Note: the PDK is modified. The flow below ran on IHP SG13G2 with a modified .lib file, in which the cells' delays, pin capacitances and power were randomly rescaled. The results are therefore not those of the original IHP SG13G2. The other PDK files (.lef, .gds, wire RC) are unchanged.

--- src/rtl/audio_serial_receiver_pkg.sv ---
// Shared constants for the audio front-end: default widths, channel encoding,
// and bit positions of the raw serial bus inside the synchroniser bundle.
package audio_serial_receiver_pkg;

  localparam int DEFAULT_DATA_WIDTH  = 16;
  localparam int DEFAULT_SYNC_STAGES = 2;

  localparam logic CH_LEFT  = 1'b1;
  localparam logic CH_RIGHT = 1'b0;

  localparam int BUS_WIDTH = 3;
  localparam int BUS_LRCLK = 2;
  localparam int BUS_SCLK  = 1;
  localparam int BUS_SDIN  = 0;

  // lr_level is the word-clock level that was present while the word arrived.
  function automatic logic channel_of(input logic lr_level, input logic polarity);
    return ((lr_level ^ polarity) == 1'b0) ? CH_LEFT : CH_RIGHT;
  endfunction

endpackage

--- src/rtl/audio_input_sync.sv ---
// Multi-bit level synchroniser for the raw serial bus, plus a rising-edge pulse
// on one selected bit. Every bit sees the same delay, so relative phase is kept.
module audio_input_sync
  import audio_serial_receiver_pkg::*;
#(
  parameter int WIDTH    = BUS_WIDTH,
  parameter int STAGES   = DEFAULT_SYNC_STAGES,
  parameter int RISE_BIT = BUS_SCLK
) (
  input  logic             clk,
  input  logic             reset,
  input  logic [WIDTH-1:0] i_async,
  output logic [WIDTH-1:0] o_sync,
  output logic             o_rise
);

  // Fewer than two stages would not give metastability protection.
  localparam int DEPTH = (STAGES < 2) ? 2 : STAGES;

  logic [WIDTH-1:0] r_stage [DEPTH];
  logic             r_rise_d;

  always_ff @(posedge clk or posedge reset) begin
    if (reset) begin
      for (int i = 0; i < DEPTH; i++) begin
        r_stage[i] <= '0;
      end
      r_rise_d <= 1'b0;
    end else begin
      r_stage[0] <= i_async;
      for (int i = 1; i < DEPTH; i++) begin
        r_stage[i] <= r_stage[i-1];
      end
      r_rise_d <= r_stage[DEPTH-1][RISE_BIT];
    end
  end

  assign o_sync = r_stage[DEPTH-1];
  assign o_rise = o_sync[RISE_BIT] & ~r_rise_d;

endmodule

--- src/rtl/audio_serial_receiver.sv ---
// Serial audio receiver: synchronises lrclk/sclk/sdin, assembles MSB-first words
// in left-justified or I2S framing and emits one channel-tagged sample per word.
module audio_serial_receiver
  import audio_serial_receiver_pkg::*;
#(
  parameter int DATA_WIDTH  = DEFAULT_DATA_WIDTH,
  parameter int SYNC_STAGES = DEFAULT_SYNC_STAGES
) (
  input  logic                  clk,
  input  logic                  reset,
  input  logic                  lrclk,
  input  logic                  sclk,
  input  logic                  sdin,
  input  logic                  is_data_delay,
  input  logic                  lrclk_polarity,
  output logic [DATA_WIDTH-1:0] out_data,
  output logic                  out_is_left,
  output logic                  out_valid,
  output logic                  overflow
);

  // Output handshake: out_valid is a one-cycle strobe with no backpressure;
  // out_data/out_is_left are valid in that cycle and held until the next commit.

  localparam int CW = $clog2(DATA_WIDTH + 2);
  typedef logic [CW-1:0] cnt_t;

  localparam cnt_t CNT_FULL = cnt_t'(DATA_WIDTH);
  localparam cnt_t CNT_SAT  = cnt_t'(DATA_WIDTH + 1);
  localparam cnt_t MSB_POS  = cnt_t'(DATA_WIDTH - 1);

  logic [BUS_WIDTH-1:0]  w_async;
  logic [BUS_WIDTH-1:0]  w_sync;
  logic                  w_sclk_rise;
  logic                  w_s_lrclk;
  logic                  w_s_sdin;
  logic                  w_boundary;
  logic                  w_room;
  cnt_t                  w_pos;
  logic [DATA_WIDTH-1:0] w_placed;
  logic [DATA_WIDTH-1:0] w_appended;
  logic [DATA_WIDTH-1:0] w_new_word;

  logic [DATA_WIDTH-1:0] r_shift;
  cnt_t                  r_count;
  logic                  r_lr_prev;
  logic                  r_armed;
  logic [DATA_WIDTH-1:0] r_data;
  logic                  r_is_left;
  logic                  r_valid;
  logic                  r_overflow;

  assign w_async[BUS_LRCLK] = lrclk;
  assign w_async[BUS_SCLK]  = sclk;
  assign w_async[BUS_SDIN]  = sdin;

  audio_input_sync #(
    .WIDTH    (BUS_WIDTH),
    .STAGES   (SYNC_STAGES),
    .RISE_BIT (BUS_SCLK)
  ) u_input_sync (
    .clk     (clk),
    .reset   (reset),
    .i_async (w_async),
    .o_sync  (w_sync),
    .o_rise  (w_sclk_rise)
  );

  assign w_s_lrclk  = w_sync[BUS_LRCLK];
  assign w_s_sdin   = w_sync[BUS_SDIN];
  assign w_boundary = w_s_lrclk ^ r_lr_prev;
  assign w_room     = (r_count < CNT_FULL);

  // Bit n of the word (n = 0 is the MSB) lands at position DATA_WIDTH-1-n.
  assign w_pos      = MSB_POS - r_count;
  assign w_placed   = w_room ? (DATA_WIDTH'(w_s_sdin) << w_pos) : '0;
  assign w_appended = r_shift | w_placed;
  assign w_new_word = {w_s_sdin, {(DATA_WIDTH-1){1'b0}}};

  always_ff @(posedge clk or posedge reset) begin
    if (reset) begin
      r_shift    <= '0;
      r_count    <= '0;
      r_lr_prev  <= 1'b0;
      r_armed    <= 1'b0;
      r_data     <= '0;
      r_is_left  <= 1'b0;
      r_valid    <= 1'b0;
      r_overflow <= 1'b0;
    end else begin
      r_valid <= 1'b0;
      if (w_sclk_rise) begin
        r_lr_prev <= w_s_lrclk;
        if (w_boundary) begin
          r_armed <= 1'b1;
          // The very first boundary only aligns to the frame; its partial word is dropped.
          if (r_armed) begin
            r_data    <= is_data_delay ? w_appended : r_shift;
            r_is_left <= channel_of(r_lr_prev, lrclk_polarity);
            r_valid   <= 1'b1;
          end
          if (is_data_delay) begin
            // In I2S the boundary bit is the LSB of the word being closed.
            if (!w_room) begin
              r_overflow <= 1'b1;
            end
            r_shift <= '0;
            r_count <= '0;
          end else begin
            r_shift <= w_new_word;
            r_count <= cnt_t'(1);
          end
        end else if (w_room) begin
          r_shift <= w_appended;
          r_count <= r_count + cnt_t'(1);
        end else begin
          r_overflow <= 1'b1;
          if (r_count != CNT_SAT) begin
            r_count <= r_count + cnt_t'(1);
          end
        end
      end
    end
  end

  assign out_data    = r_data;
  assign out_is_left = r_is_left;
  assign out_valid   = r_valid;
  assign overflow    = r_overflow;

endmodule

--- config.mk ---
export PLATFORM = ihp-sg13g2
export DESIGN_NAME = audio_serial_receiver
export DESIGN_NICKNAME = d
export VERILOG_FILES = /design/src/rtl/audio_serial_receiver_pkg.sv /design/src/rtl/audio_input_sync.sv /design/src/rtl/audio_serial_receiver.sv
export SDC_FILE = /design/constraint.sdc
export NUM_CORES = 1
export LEC_CHECK = 0
export ABC_AREA = 1
export BUFFER_PORTS_ARGS = -buffer_cell sg13g2_buf_2
export CORE_UTILIZATION = 58
export DETAILED_ROUTE_END_ITERATION = 6
export LIB_FILES = /design/modified/sg13g2_stdcell_typ_1p20V_25C.lib
export PLACE_DENSITY = 0.85
export SKIP_LAST_GASP = 1
export SYNTH_ARGS = -nofsm -noshare
export SYNTH_HDL_FRONTEND = slang
export SYNTH_SLANG_ARGS = --single-unit
--- constraint.sdc ---
create_clock -name clk -period 1.25 [get_ports clk]
set_clock_uncertainty 0.2 [all_clocks]
set_input_delay 0.0625 -clock clk [delete_from_list [all_inputs] [get_ports clk]]
set_output_delay 0.0625 -clock clk [all_outputs]
set_load 0.01 [all_outputs]
--- ihp-sg13g2_excerpts/config.mk ---
# Excerpt of ihp-sg13g2/config.mk
# A value set with ?= is a default, which the design's own settings replace.
export DONT_USE_CELLS += \
sg13g2_lgcp_1 \
sg13g2_sighold \
sg13g2_slgcp_1 \
sg13g2_dfrbp_2
export MIN_ROUTING_LAYER    ?= Metal2
export MAX_ROUTING_LAYER    ?= Metal5
--- ihp-sg13g2_excerpts/tech.lef ---
# Excerpt of ihp-sg13g2/lef/sg13g2_tech.lef
LAYER Metal1
  TYPE ROUTING ;
  DIRECTION HORIZONTAL ;
  PITCH 0.42 ;
  WIDTH 0.16 ;
END Metal1
LAYER Metal2
  TYPE ROUTING ;
  DIRECTION VERTICAL ;
  PITCH 0.48 ;
  WIDTH 0.20 ;
END Metal2
LAYER Metal3
  TYPE ROUTING ;
  DIRECTION HORIZONTAL ;
  PITCH 0.42 ;
  WIDTH 0.20 ;
END Metal3
LAYER Metal4
  TYPE ROUTING ;
  DIRECTION VERTICAL ;
  PITCH 0.48 ;
  WIDTH 0.20 ;
END Metal4
LAYER Metal5
  TYPE ROUTING ;
  DIRECTION HORIZONTAL ;
  PITCH 0.42 ;
  WIDTH 0.20 ;
END Metal5
# Excerpt of ihp-sg13g2/lef/sg13g2_stdcell.lef
SITE CoreSite
  CLASS CORE ;
  SIZE 0.48 BY 3.78 ;
END CoreSite
--- ihp-sg13g2_excerpts/setRC.tcl ---
# Excerpt of ihp-sg13g2/setRC.tcl
# kohm/um and pF/um, for estimates until the routed wires are extracted.
set_layer_rc -layer Metal2 -resistance 2.53519E-03 -capacitance 1.69121E-04
set_layer_rc -layer Metal3 -resistance 1.54329E-03 -capacitance 1.82832E-04
set_layer_rc -layer Metal4 -resistance 6.31424E-04 -capacitance 1.66454E-04
set_layer_rc -layer Metal5 -resistance 6.84051E-04 -capacitance 8.57431E-05
set_wire_rc -signal -resistance 2.07259E-03 -capacitance 1.73072E-04
set_wire_rc -clock -resistance 2.48603E-03 -capacitance 1.44812E-04
--- ihp-sg13g2_excerpts/modified/cells.lib ---
/* modified .lib (not the original values) */
/* Excerpt of the modified library that the flow read. It holds, for a selection of cell families,
   the type with the most total area after synthesis of run 1. Some cells of the worst setup path
   after synthesis of run 1 are included. Delay tables are given for some arcs of that path, cut to
   the rows and columns near its slews and loads. Where several tables fit an arc's edges, the
   slowest sets its delay; tables that set no delay on this path are left out. The other tables are
   samples, cut to their first index points. Everything else is left out. */
/* /design/modified/sg13g2_stdcell_typ_1p20V_25C.lib (modified) */
library (sg13g2_stdcell_typ_1p20V_25C) {
  delay_model : table_lookup;
  capacitive_load_unit (1,pf);
  leakage_power_unit : "1pW";
  time_unit : "1ns";
  voltage_unit : "1V";
  nom_voltage : 1.2;
  power_lut_template (POWER_7x7ds1) {
    variable_1 : input_transition_time;
    variable_2 : total_output_net_capacitance;
  }
  lu_table_template (TIMING_DELAY_7x7ds1) {
    variable_1 : input_net_transition;
    variable_2 : total_output_net_capacitance;
  }
  power_lut_template (passive_POWER_7x1ds1) {
    variable_1 : input_transition_time;
  }
  cell (sg13g2_a21oi_1) {
    area : 9.072;
    cell_leakage_power : 151.11;
    pin (Y) {
      direction : "output";
      function : "!((A1*A2)+B1)";
      timing () {
        related_pin : "A1";
        timing_sense : negative_unate;
        timing_type : combinational;
        cell_rise (TIMING_DELAY_7x7ds1) {
          index_1 ("0.0186, 0.0966");
          index_2 ("0.001, 0.0234, 0.039");
          values ( \
            "0.0501939, 0.191212, 0.287548", \
            "0.0777331, 0.225943, 0.322732" \
          );
        }
      }
    }
    pin (A1) {
      direction : "input";
      capacitance : 0.00349615;
    }
    pin (A2) {
      direction : "input";
      capacitance : 0.00353741;
    }
    pin (B1) {
      direction : "input";
      capacitance : 0.00333882;
    }
  }
  cell (sg13g2_buf_8) {
    area : 23.5872;
    cell_leakage_power : 1122.16;
    pin (X) {
      direction : "output";
      function : "A";
      timing () {
        related_pin : "A";
        timing_sense : positive_unate;
        timing_type : combinational;
        cell_rise (TIMING_DELAY_7x7ds1) {
          index_1 ("0.0186, 0.0966");
          index_2 ("0.001, 0.1872");
          values ( \
            "0.0597813, 0.137721", \
            "0.100236, 0.179434" \
          );
        }
      }
    }
    pin (A) {
      direction : "input";
      capacitance : 0.00796618;
    }
  }
  cell (sg13g2_dfrbpq_1) {
    area : 48.9888;
    cell_leakage_power : 479.885;
    pin (Q) {
      direction : "output";
      function : "IQ";
      timing () {
        related_pin : "CLK";
        timing_sense : non_unate;
        timing_type : rising_edge;
        cell_rise (TIMING_DELAY_7x7ds1) {
          index_1 ("0.0186, 0.0966, 0.174");
          index_2 ("0.001, 0.0234");
          values ( \
            "0.121923, 0.172814", \
            "0.151229, 0.202568", \
            "0.171251, 0.222495" \
          );
        }
      }
    }
    pin (CLK) {
      direction : "input";
      capacitance : 0.00321283;
      internal_power () {
        rise_power (passive_POWER_7x1ds1) {
          index_1 ("0.0186, 0.0966, 0.174");
          values ( \
            "0.0112677, 0.0108737, 0.0109006" \
          );
        }
      }
    }
    pin (D) {
      direction : "input";
      capacitance : 0.00164676;
    }
    pin (RESET_B) {
      direction : "input";
      capacitance : 0.00590053;
    }
    ff (IQ,IQN) {
      clear : "RESET_B'";
      clocked_on : "CLK";
      next_state : "D";
    }
  }
  cell (sg13g2_inv_1) {
    area : 5.4432;
    cell_leakage_power : 98.915;
    pin (Y) {
      direction : "output";
      function : "!(A)";
      internal_power () {
        related_pin : "A";
        rise_power (POWER_7x7ds1) {
          index_1 ("0.0186, 0.0966, 0.174");
          index_2 ("0.001, 0.0234, 0.039");
          values ( \
            "0.00268751, 0.00345598, 0.00344541", \
            "0.00268672, 0.0030282, 0.00316389", \
            "0.00301148, 0.00292962, 0.00301158" \
          );
        }
      }
    }
    pin (A) {
      direction : "input";
      capacitance : 0.0030395;
    }
  }
  cell (sg13g2_inv_4) {
    area : 10.8864;
    pin (Y) {
      direction : "output";
      function : "!(A)";
      timing () {
        related_pin : "A";
        timing_sense : negative_unate;
        timing_type : combinational;
        cell_rise (TIMING_DELAY_7x7ds1) {
          index_1 ("0.0186, 0.0966");
          index_2 ("0.001, 0.0936, 0.156");
          values ( \
            "0.0126996, 0.0641513, 0.0971402", \
            "0.0236102, 0.0963862, 0.130652" \
          );
        }
      }
    }
    pin (A) {
      direction : "input";
      capacitance : 0.0118944;
    }
  }
  cell (sg13g2_mux2_1) {
    area : 18.144;
    cell_leakage_power : 307.924;
    pin (X) {
      direction : "output";
      function : "(!S*A0)+(S*A1)";
      timing () {
        related_pin : "A0";
        timing_sense : positive_unate;
        timing_type : combinational;
        cell_rise (TIMING_DELAY_7x7ds1) {
          index_1 ("0.0186, 0.0966, 0.174");
          index_2 ("0.001, 0.0234, 0.039");
          values ( \
            "0.049768, 0.0942547, 0.122218", \
            "0.0721395, 0.116836, 0.14486", \
            "0.0873632, 0.132622, 0.160736" \
          );
        }
      }
    }
    pin (A0) {
      direction : "input";
      capacitance : 0.00294738;
    }
    pin (A1) {
      direction : "input";
      capacitance : 0.00305769;
    }
    pin (S) {
      direction : "input";
      capacitance : 0.00535333;
    }
  }
  cell (sg13g2_nand2_1) {
    area : 7.2576;
    cell_leakage_power : 82.8705;
    pin (Y) {
      direction : "output";
      function : "!(A*B)";
      timing () {
        related_pin : "A";
        timing_sense : negative_unate;
        timing_type : combinational;
        cell_rise (TIMING_DELAY_7x7ds1) {
          index_1 ("0.0186, 0.0966, 0.174");
          index_2 ("0.001, 0.0234, 0.039");
          values ( \
            "0.0140852, 0.0538534, 0.0806595", \
            "0.0270975, 0.0802981, 0.10806", \
            "0.0335912, 0.101251, 0.132329" \
          );
        }
      }
      internal_power () {
        related_pin : "B";
        rise_power (POWER_7x7ds1) {
          index_1 ("0.0186, 0.0966, 0.174");
          index_2 ("0.001, 0.0234");
          values ( \
            "0.00201406, 0.00216639", \
            "0.00185655, 0.00202584", \
            "0.00197667, 0.00196217" \
          );
        }
      }
    }
    pin (A) {
      direction : "input";
      capacitance : 0.00271277;
    }
    pin (B) {
      direction : "input";
      capacitance : 0.00279943;
    }
  }
  cell (sg13g2_nor2_1) {
    area : 7.2576;
    cell_leakage_power : 121.068;
    pin (Y) {
      direction : "output";
      function : "!(A+B)";
      timing () {
        related_pin : "A";
        timing_sense : negative_unate;
        timing_type : combinational;
        cell_rise (TIMING_DELAY_7x7ds1) {
          index_1 ("0.0186, 0.0966");
          index_2 ("0.001, 0.0234");
          values ( \
            "0.0390115, 0.160813", \
            "0.0610179, 0.189757" \
          );
        }
      }
    }
    pin (A) {
      direction : "input";
      capacitance : 0.00331434;
    }
    pin (B) {
      direction : "input";
      capacitance : 0.00318178;
    }
  }
  cell (sg13g2_o21ai_1) {
    area : 9.072;
    cell_leakage_power : 101.312;
    pin (Y) {
      direction : "output";
      function : "!((A1+A2)*B1)";
      timing () {
        related_pin : "A1";
        timing_sense : negative_unate;
        timing_type : combinational;
        cell_rise (TIMING_DELAY_7x7ds1) {
          index_1 ("0.0186, 0.0966");
          index_2 ("0.001, 0.0234");
          values ( \
            "0.0447838, 0.14983", \
            "0.0638834, 0.171541" \
          );
        }
      }
    }
    pin (A1) {
      direction : "input";
      capacitance : 0.0030344;
    }
    pin (A2) {
      direction : "input";
      capacitance : 0.00300654;
    }
    pin (B1) {
      direction : "input";
      capacitance : 0.00288867;
    }
  }
  cell (sg13g2_xnor2_1) {
    area : 14.5152;
    cell_leakage_power : 340.842;
    pin (Y) {
      direction : "output";
      function : "!(A^B)";
    }
    pin (A) {
      direction : "input";
      capacitance : 0.00517205;
    }
    pin (B) {
      direction : "input";
      capacitance : 0.00468125;
    }
  }
  cell (sg13g2_xor2_1) {
    area : 14.5152;
    pin (X) {
      direction : "output";
      function : "(A^B)";
      timing () {
        related_pin : "A";
        timing_sense : positive_unate;
        timing_type : combinational;
        when : "!B";
        cell_rise (TIMING_DELAY_7x7ds1) {
          index_1 ("0.0186, 0.0966, 0.174");
          index_2 ("0.001, 0.0234");
          values ( \
            "0.0431012, 0.123384", \
            "0.0652212, 0.145097", \
            "0.0801672, 0.159664" \
          );
        }
      }
    }
    pin (A) {
      direction : "input";
      capacitance : 0.00528565;
    }
    pin (B) {
      direction : "input";
      capacitance : 0.00472476;
    }
  }
}
(results with the modified .lib)
Cells and area after synthesis of run 1, for the excerpt's cell types
{"cell": "dfrbpq_1", "count": 49, "area_um2": 2400.5}
{"cell": "nand2_1", "count": 63, "area_um2": 457.2}
{"cell": "inv_1", "count": 65, "area_um2": 353.8}
{"cell": "o21ai_1", "count": 37, "area_um2": 335.7}
{"cell": "buf_8", "count": 2, "area_um2": 47.2}
{"cell": "xnor2_1", "count": 3, "area_um2": 43.5}
{"cell": "xor2_1", "count": 2, "area_um2": 29.0}
{"cell": "inv_4", "count": 2, "area_um2": 21.8}
{"cell": "mux2_1", "count": 1, "area_um2": 18.1}
{"cell": "nor2_1", "count": 2, "area_um2": 14.5}
{"cell": "a21oi_1", "count": 1, "area_um2": 9.1}
{"cell": "types not in the excerpt (8)", "count": 53, "area_um2": 491.7}
{"cell": "all cells", "count": 280, "area_um2": 4222.1}

Slew, load and delay along the worst setup path after synthesis of run 1
Ideal clock, no wire load.
{"block": "synth_launch", "kind": "register to register", "launch_clock_arrival_ns": 0.0000}
{"cell": "dfrbpq_1", "pins": "CLK to Q", "edge_in_out": "rise to rise", "in_slew_ns": 0.0000, "fanout": 3, "load_pF": 0.0138, "arc_delay_ns": 0.1440}
{"cell": "xor2_1", "pins": "A to X", "edge_in_out": "rise to rise", "in_slew_ns": 0.0517, "fanout": 6, "load_pF": 0.0203, "arc_delay_ns": 0.1214}
{"cell": "nand2_2", "pins": "A to Y", "edge_in_out": "rise to fall", "in_slew_ns": 0.1165, "fanout": 8, "load_pF": 0.0299, "arc_delay_ns": 0.0819}
{"cell": "inv_4", "pins": "A to Y", "edge_in_out": "fall to rise", "in_slew_ns": 0.0688, "fanout": 5, "load_pF": 0.0170, "arc_delay_ns": 0.0310}
{"cell": "nand2_2", "pins": "A to Y", "edge_in_out": "rise to fall", "in_slew_ns": 0.0255, "fanout": 3, "load_pF": 0.0177, "arc_delay_ns": 0.0416}
{"cell": "inv_4", "pins": "A to Y", "edge_in_out": "fall to rise", "in_slew_ns": 0.0414, "fanout": 3, "load_pF": 0.0191, "arc_delay_ns": 0.0272}
{"cell": "buf_8", "pins": "A to X", "edge_in_out": "rise to rise", "in_slew_ns": 0.0235, "fanout": 10, "load_pF": 0.0288, "arc_delay_ns": 0.0740}
{"cell": "nand3_1", "pins": "B to Y", "edge_in_out": "rise to fall", "in_slew_ns": 0.0300, "fanout": 1, "load_pF": 0.0027, "arc_delay_ns": 0.0417}
{"cell": "nand2_1", "pins": "A to Y", "edge_in_out": "fall to rise", "in_slew_ns": 0.0300, "fanout": 1, "load_pF": 0.0031, "arc_delay_ns": 0.0199}
{"cell": "inv_1", "pins": "A to Y", "edge_in_out": "rise to fall", "in_slew_ns": 0.0164, "fanout": 1, "load_pF": 0.0017, "arc_delay_ns": 0.0158}
{"block": "synth_path_end", "arrival_ns": 0.5984, "t_required_ns": 0.9612, "path_slack_ns": 0.3629}

(results with the modified .lib)
==> results of run 1 <==
[area by class of cell]
| type | count | area, µm² |
|---|---|---|
| Sequential cell | 49 | 2400 |
| Multi-Input combinational cell | 159 | 1370 |
| Inverter | 67 | 376 |
| Timing Repair Buffer | 52 | 550 |
| Fill cell | 339 | 2140 |
| Clock buffer | 16 | 232 |
[state kept, by name, summed over array words and instances, names as in the netlist]
name	cells
out_is_left	1
r_armed	1
overflow	1
r_shift	16
u_input_sync.o_sync	3
out_data	16
u_input_sync.r_stage	3
r_count	5
out_valid	1
r_lr_prev	1
u_input_sync.r_rise_d	1
[through the flow]
| stage | area, µm² | total power [µW] | hold slack [ns] | std cells | worst slack, ns |
|---|---|---|---|---|---|
| after floorplan | 4220 | 3100 | -0.112 | 280 | 0.104 |
| after global placement | 4530 | 3320 | -0.0566 | 317 | 0.281 |
| after detailed placement | 4530 | 3350 | -0.0566 | 317 | 0.229 |
| after CTS | 4930 | 4190 | 0.0151 | 343 | 0.206 |
| after global routing | 4930 | 4370 | 0.0223 | 343 | 0.124 |
| final | 4930 | 4180 | 0.0112 | 343 | 0.202 |
[per-layer routing]
layer   track usage  share of wire
Metal5            0         0.0021
Metal3       0.0986           0.41
Metal2        0.184           0.55
Metal4      0.00132          0.038
[synth_stat cells, types with 2 or more instances]
master and count:
nand2b_1 18, buf_8 2, nand2_1 63, dfrbpq_1 49
xnor2_1 3, o21ai_1 37, nor2_1 2, inv_4 2
buf_1 2, xor2_1 2, nand3_1 26, inv_1 65
nand2_2 3
[cells by family (layout without fill, tap and decap cells)]
group,after synthesis,in the layout,share of synthesized area
AOI/OAI and AO/OA,38,38,0.0817
xor gates and xnor gates,5,5,0.0172
buffers and inverters,72,135,0.107
DFF,49,49,0.569
muxes,1,1,0.00430
and+or+nand+nor,115,115,0.221
[final timing paths]
path                                       start                           endpoint  slack [ns]  cells past startpoint
hold / removal              overflow$_DFFE_PP0P_               overflow$_DFFE_PP0P_        0.01                      1
setup reg to reg           r_lr_prev$_DFFE_PP0P_            out_data[8]$_DFFE_PP0P_        0.20                      8
min in group asynchronous                  reset  u_input_sync.r_stage[4]$_DFF_PP0_        0.32                      3
setup / recovery                           reset            out_data[9]$_DFFE_PP0P_        0.20                      5
hold reg to reg             overflow$_DFFE_PP0P_               overflow$_DFFE_PP0P_        0.01                      1
max in group clk           r_lr_prev$_DFFE_PP0P_            out_data[8]$_DFFE_PP0P_        0.20                      8
[report_power, final]
part | total [µW] | internal [µW] | switching, µW
Clock | 843 | 470 | 373
Sequential | 2600 | 2510 | 86.5
Combinational | 737 | 338 | 398
==> qor.yml, run 1 <==
run_status:
  outcome: "finished clean"
floorplanning:
  die_area_um2: 14500
  die_w_um: 120
  start_util: 0.598
  core_um2: 7070
  num_rows: 22
  die_y_um: 120
  pin_count: 26
  tap_cells: 0
sta:
  fin_crit_sh: 0.838
  fanout_violations: 0
  tightest_slew_ns: 0.215
  slew_violations: 0
  max_freq_ghz: 0.954
  rsz0062_at_grt: "no"
  setup_viol: 0
  setup_tns_ns: 0
  fin_crit_ns: 1.05
  slew_headroom: 0.914
  hold_viol_final: 0
synthesis:
  syn_nets: 287
  yosys_warnings: 1
  yosys.area.top_type_share: 0.569
  synthFlopType: "dfrbpq_1"
  synthCells: 280
  ys_seq_area_frac: 0.569
  synth-seq-cells: 49
  syn-cell-area_um2: 4220
  syn_area_per_cell_um2: 15.1
  yosys-top-cells-area: "dfrbpq_1 57%, nand2_1 11%, inv_1 8.4%"
  yosys.area.top_type: "dfrbpq_1"
  synth_cell_types: 19
route:
  antenna_left: 0
  vias_per_cell: 5.51
  wl_metal2_um: 3670
  wl_metal4_um: 253
  wl_metal3_um: 2740
  drtIter0Drc: 109
  wl_per_cell_um: 19.5
  routed_wl_um: 6680
  dr.pass1.iters: 4
  drc: 0
  vias: 1890
finish:
  diodes: 0
  drive_above_1_share: 0.149
  nets: 345
  area_growth_pct: 16.7
  fin_util: 0.697
  final_common_cell: "inv_1"
  most-common-layout-cells: "65 x inv_1, 63 x nand2_1, 49 x dfrbpq_1, 37 x o21ai_1, 27 x buf_2"
clock_tree:
  cts.sinks: 49
  insertion_delay_ns: 0.25
  cts_buffers: 9
  cts_htree_levels: 3
  cts_root_buf: "buf_4"
  clkTransAtPathRegs_ns: 0.05
  holdBufCountCts: 10
  cts_tree: "done"
  clockBufferDepth: 2
  post-cts-setup-buffer-count: 0
  cts_resized: 0
setup_path:
  crit_type: "input pin to async pin"
  worst-path-buf-inv: 5
  crit_arrival_ns: 0.97
  worst-endpoint-required_ns: 1.18
  crit_fanout: 8
  crit_chain: "dlygate4sd3_1 > buf_2 > inv_1 > buf_8 > buf_2"
  crit_path_max_incr_delay_ns: 0.38
  cp_top_family: "buffers and inverters"
  end_kind: "async pin"
  slowest_stage: "dlygate4sd3_1"
  cpMostUsedCell: "buf_2"
  cp-start-kind: "input pin"
global_routing:
  grt_overflow: 0
  grt_max_degree: 9
  grt_use_total: 0.0684
  grt_pass1_vias: 1938
  antenna_found_initial: 0
  grt_pass1_wl_um: 11200
power:
  p_leak_uw: 0.207
  power.density_nw_per_um2: 847
  ir_drop_v: 0.00668
run:
  maxCapViolCount: 0
placement:
  io_buffers: 25
  post-dp-hpwl_um: 5060
  gp_congestion: 0.473
worst_hold_path:
  hold_class: "flip-flop to flip-flop"
(Power assumes the default switching activity.)
==> inputs of run 2 (changes only) <==
--- a/config.mk
+++ b/config.mk
@@ -5,12 +5,12 @@
 export SDC_FILE = /design/constraint.sdc
 export NUM_CORES = 1
 export LEC_CHECK = 0
-export ABC_AREA = 1
+export ABC_AREA = 0
 export BUFFER_PORTS_ARGS = -buffer_cell sg13g2_buf_2
-export CORE_UTILIZATION = 58
+export CORE_UTILIZATION = 51
 export DETAILED_ROUTE_END_ITERATION = 6
 export LIB_FILES = /design/modified/sg13g2_stdcell_typ_1p20V_25C.lib
-export PLACE_DENSITY = 0.85
+export PLACE_DENSITY = 0.79
 export SKIP_LAST_GASP = 1
 export SYNTH_ARGS = -nofsm -noshare
 export SYNTH_HDL_FRONTEND = slang
==> constraint.sdc (replaced) <==
create_clock -name clk -period 0.86 [get_ports clk]
set_clock_uncertainty 0.2 [all_clocks]
set_input_delay 0.043 -clock clk [delete_from_list [all_inputs] [get_ports clk]]
set_output_delay 0.043 -clock clk [all_outputs]
set_load 0.01 [all_outputs]
(results with the modified .lib)
==> run 2 against run 1 <==
Against the previous run:
- the flow now finishes with violations (negative setup slack)
- highest routed layer is now Metal4
- count of clock-buffer cells in the layout stayed put
- critical path type is now flip-flop to flip-flop
- critical endpoint is now r_shift[0]$_DFFE_PP0P_
- routed wire length is 9.4% higher
- sequential share of layout area shrank 4.3 points
==> qor.yml, run 2 <==
run_status:
  outcome: "finished, violations left"
  violations: "negative setup slack"
sta:
  setup_tns_ns: -5.76  # -5.76 ns
  rsz0062_at_grt: "yes"
  setup_viol: 42  # +42
  fin_crit_ns: 1.08
  slew_violations: 0  # unchanged
  fin_crit_sh: 1.25
  fanout_violations: 0  # unchanged
  max_freq_ghz: 0.927
  setup_ws_ns: -0.219  # -0.421 ns
  tightest_slew_ns: 0.219  # +0.00416 ns
  whs_ns: 0.00831  # -0.00286 ns
  hold_viol_final: 0  # unchanged
  slew_headroom: 0.913  # -0.00166
clock_tree:
  cts_htree_levels: 3  # unchanged
  cts_buffers: 9  # unchanged
  insertion_delay_ns: 0.25  # about the same
  cts.sinks: 49  # unchanged
  clockBufferDepth: 2  # unchanged
  cts_tree: "done"
  clkTransAtPathRegs_ns: 0.05  # about the same
  cts_root_buf: "buf_4"
floorplanning:
  die_area_um2: 15200  # +4.8%
  die_w_um: 123  # +2.3%
  pin_count: 26  # unchanged
  die_y_um: 123  # +2.3%
  tap_cells: 0  # unchanged
  start_util: 0.542  # -0.0551
  core_um2: 7300  # +3.4%
  num_rows: 22  # unchanged
setup_path:
  end_kind: "flip-flop"
  crit_arrival_ns: 1.03  # +0.06 ns
  cp-start-kind: "flip-flop"
  crit_type: "flip-flop to flip-flop"
  crit_fanout: 8  # unchanged
  worst-endpoint-required_ns: 0.81  # -0.37 ns
synthesis:
  syn_area_per_cell_um2: 19.5  # +29%
  synthCells: 203  # -28%
  yosys.area.top_type_share: 0.606  # +0.0372
  syn-cell-area_um2: 3960  # -6.1%
  synth-seq-cells: 49  # unchanged
  yosys_warnings: 1  # unchanged
  syn_nets: 210  # -27%
  yosys.area.top_type: "dfrbpq_1"
  yosysMostFrequentCell: "dfrbpq_1"
  yosys-top-cells-area: "dfrbpq_1 61%, a21oi_1 8.9%, nor2_1 5.1%"
  synth_cell_types: 29  # +10
  ys_seq_area_frac: 0.606  # +0.0372
  synthTopCellsByCount: "49 x dfrbpq_1, 39 x a21oi_1, 28 x nor2_1, 13 x nor2_2, 12 x a21oi_2"
  synthFlopType: "dfrbpq_1"
route:
  vias_per_cell: 5.80  # +5.3%
  wl_per_cell_um: 23.7  # +22%
  dr.pass1.iters: 4  # unchanged
  drtIter0Drc: 108  # -0.92%
  antenna_left: 0  # unchanged
  wl_metal4_um: 234  # -7.5%
  routed.top_layer: "Metal4"
  routed_wl_um: 7310  # +9.4%
  wl_metal2_um: 4400  # +20%
  vias: 1787  # -5.4%
  drc: 0  # unchanged
  wl_metal3_um: 2680  # -2.3%
placement:
  gp_congestion: 0.463  # -2.0%
  io_buffers: 25  # unchanged
  pre_cts_ws_ns: -0.152  # -0.381 ns
  post-dp-hpwl_um: 4980  # -1.4%
global_routing:
  grt_max_degree: 9  # unchanged
  grt_overflow: 0  # unchanged
  grt_use_total: 0.0674  # -0.000979
  grt_pass1_wl_um: 11400  # +1.3%
  grt_pass1_vias: 1807  # -6.8%
  antenna_found_initial: 0  # unchanged
power:
  ir_drop_v: 0.00477  # -29%
  p_total_uw: 6520  # +56%
  power.density_nw_per_um2: 1200  # +42%
  p_leak_uw: 0.224  # +8.4%
finish:
  drive_above_1_share: 0.464  # +0.316
  diodes: 0  # unchanged
  nets: 310  # -10%
  area_growth_pct: 36.9
  final_common_cell: "dfrbpq_1"
  most-common-layout-cells: "44 x dfrbpq_1, 38 x buf_2, 30 x buf_1, 29 x nor2_2, 26 x a21oi_2"
run:
  maxCapViolCount: 0  # unchanged
worst_hold_path:
  hold_class: "flip-flop to flip-flop"
-- run 2: cell type report --
| cell class | count | area (µm²) |
|---|---|---|
| Clock buffer | 16 | 232 |
| Sequential cell | 49 | 2410 |
| Multi-Input combinational cell | 139 | 1530 |
| Timing Repair Buffer | 99 | 1230 |
| Inverter | 5 | 29.0 |
| Fill cell | 296 | 1880 |
-- run 2: final timing paths --
kind / cells after the start / to / startpoint / slack (ns)
min reg2reg: 1 / overflow$_DFFE_PP0P_ / overflow$_DFFE_PP0P_ / 0.008
max: 6 / r_shift[0]$_DFFE_PP0P_ / u_input_sync.o_sync[1]$_DFF_PP0_ / -0.22
min in group asynchronous: 3 / r_shift[14]$_DFFE_PP0P_ / reset / 0.02
max in group asynchronous: 4 / r_count[0]$_DFFE_PP0P_ / reset / 0
min: 1 / overflow$_DFFE_PP0P_ / overflow$_DFFE_PP0P_ / 0.008
max reg2reg: 6 / r_shift[0]$_DFFE_PP0P_ / u_input_sync.o_sync[1]$_DFF_PP0_ / -0.22
-- run 2: cells by family after synthesis --
logic type / Yosys count / share of synthesized area
and+or+nand+nor: 73 / 0.163
AOI/OAI and AO/OA: 61 / 0.158
DFF: 49 / 0.606
buffers and inverters: 15 / 0.0536
xor gates and xnor gates: 3 / 0.0110
muxes: 2 / 0.00962
-- run 2: repair_timing --
item / 4_1_cts / 5_1_grt
gates resized for setup: 10 / 36
pin swaps: 10 / 13
setup endpoints to repair: 42 / 66
hold buffers: 11 / 0
endpoints found under the hold margin: 17 / 0
setup buffers: 2 / 4
gates cloned: 0 / 0
-- run 2: power breakdown --
| part | internal (µW) | switching [µW] | total (µW) |
|---|---|---|---|
| clock | 683 | 539 | 1220 |
| combinational | 790 | 624 | 1410 |
| sequential | 3700 | 192 | 3890 |
| total | 5170 | 1350 | 6520 |
-- run 2: routing by layer --
metal,track usage,vias up
Metal1,-,943
Metal4,0,0
Metal5,0,-
Metal3,0.0864,44
Metal2,0.198,800
-- run 2: through the flow --
| stage | instances | instance area, µm² | utilization |
|---|---|---|---|
| finish | 308 | 5430 | 0.743 |
| global placement | 276 | 4680 | 0.641 |
| CTS | 305 | 5200 | 0.712 |
| detailed placement | 276 | 4680 | 0.641 |
| global route | 308 | 5430 | 0.743 |
| floorplan | 203 | 4070 | - |
-- run 2: worst max-delay path, stage by stage (launching register included) --
cell      delay (ns)
dfrbpq_1        0.15
nor2b_2         0.11
buf_1           0.12
and2_1          0.14
buf_8           0.11
a21oi_2         0.07
nor2_1          0.08
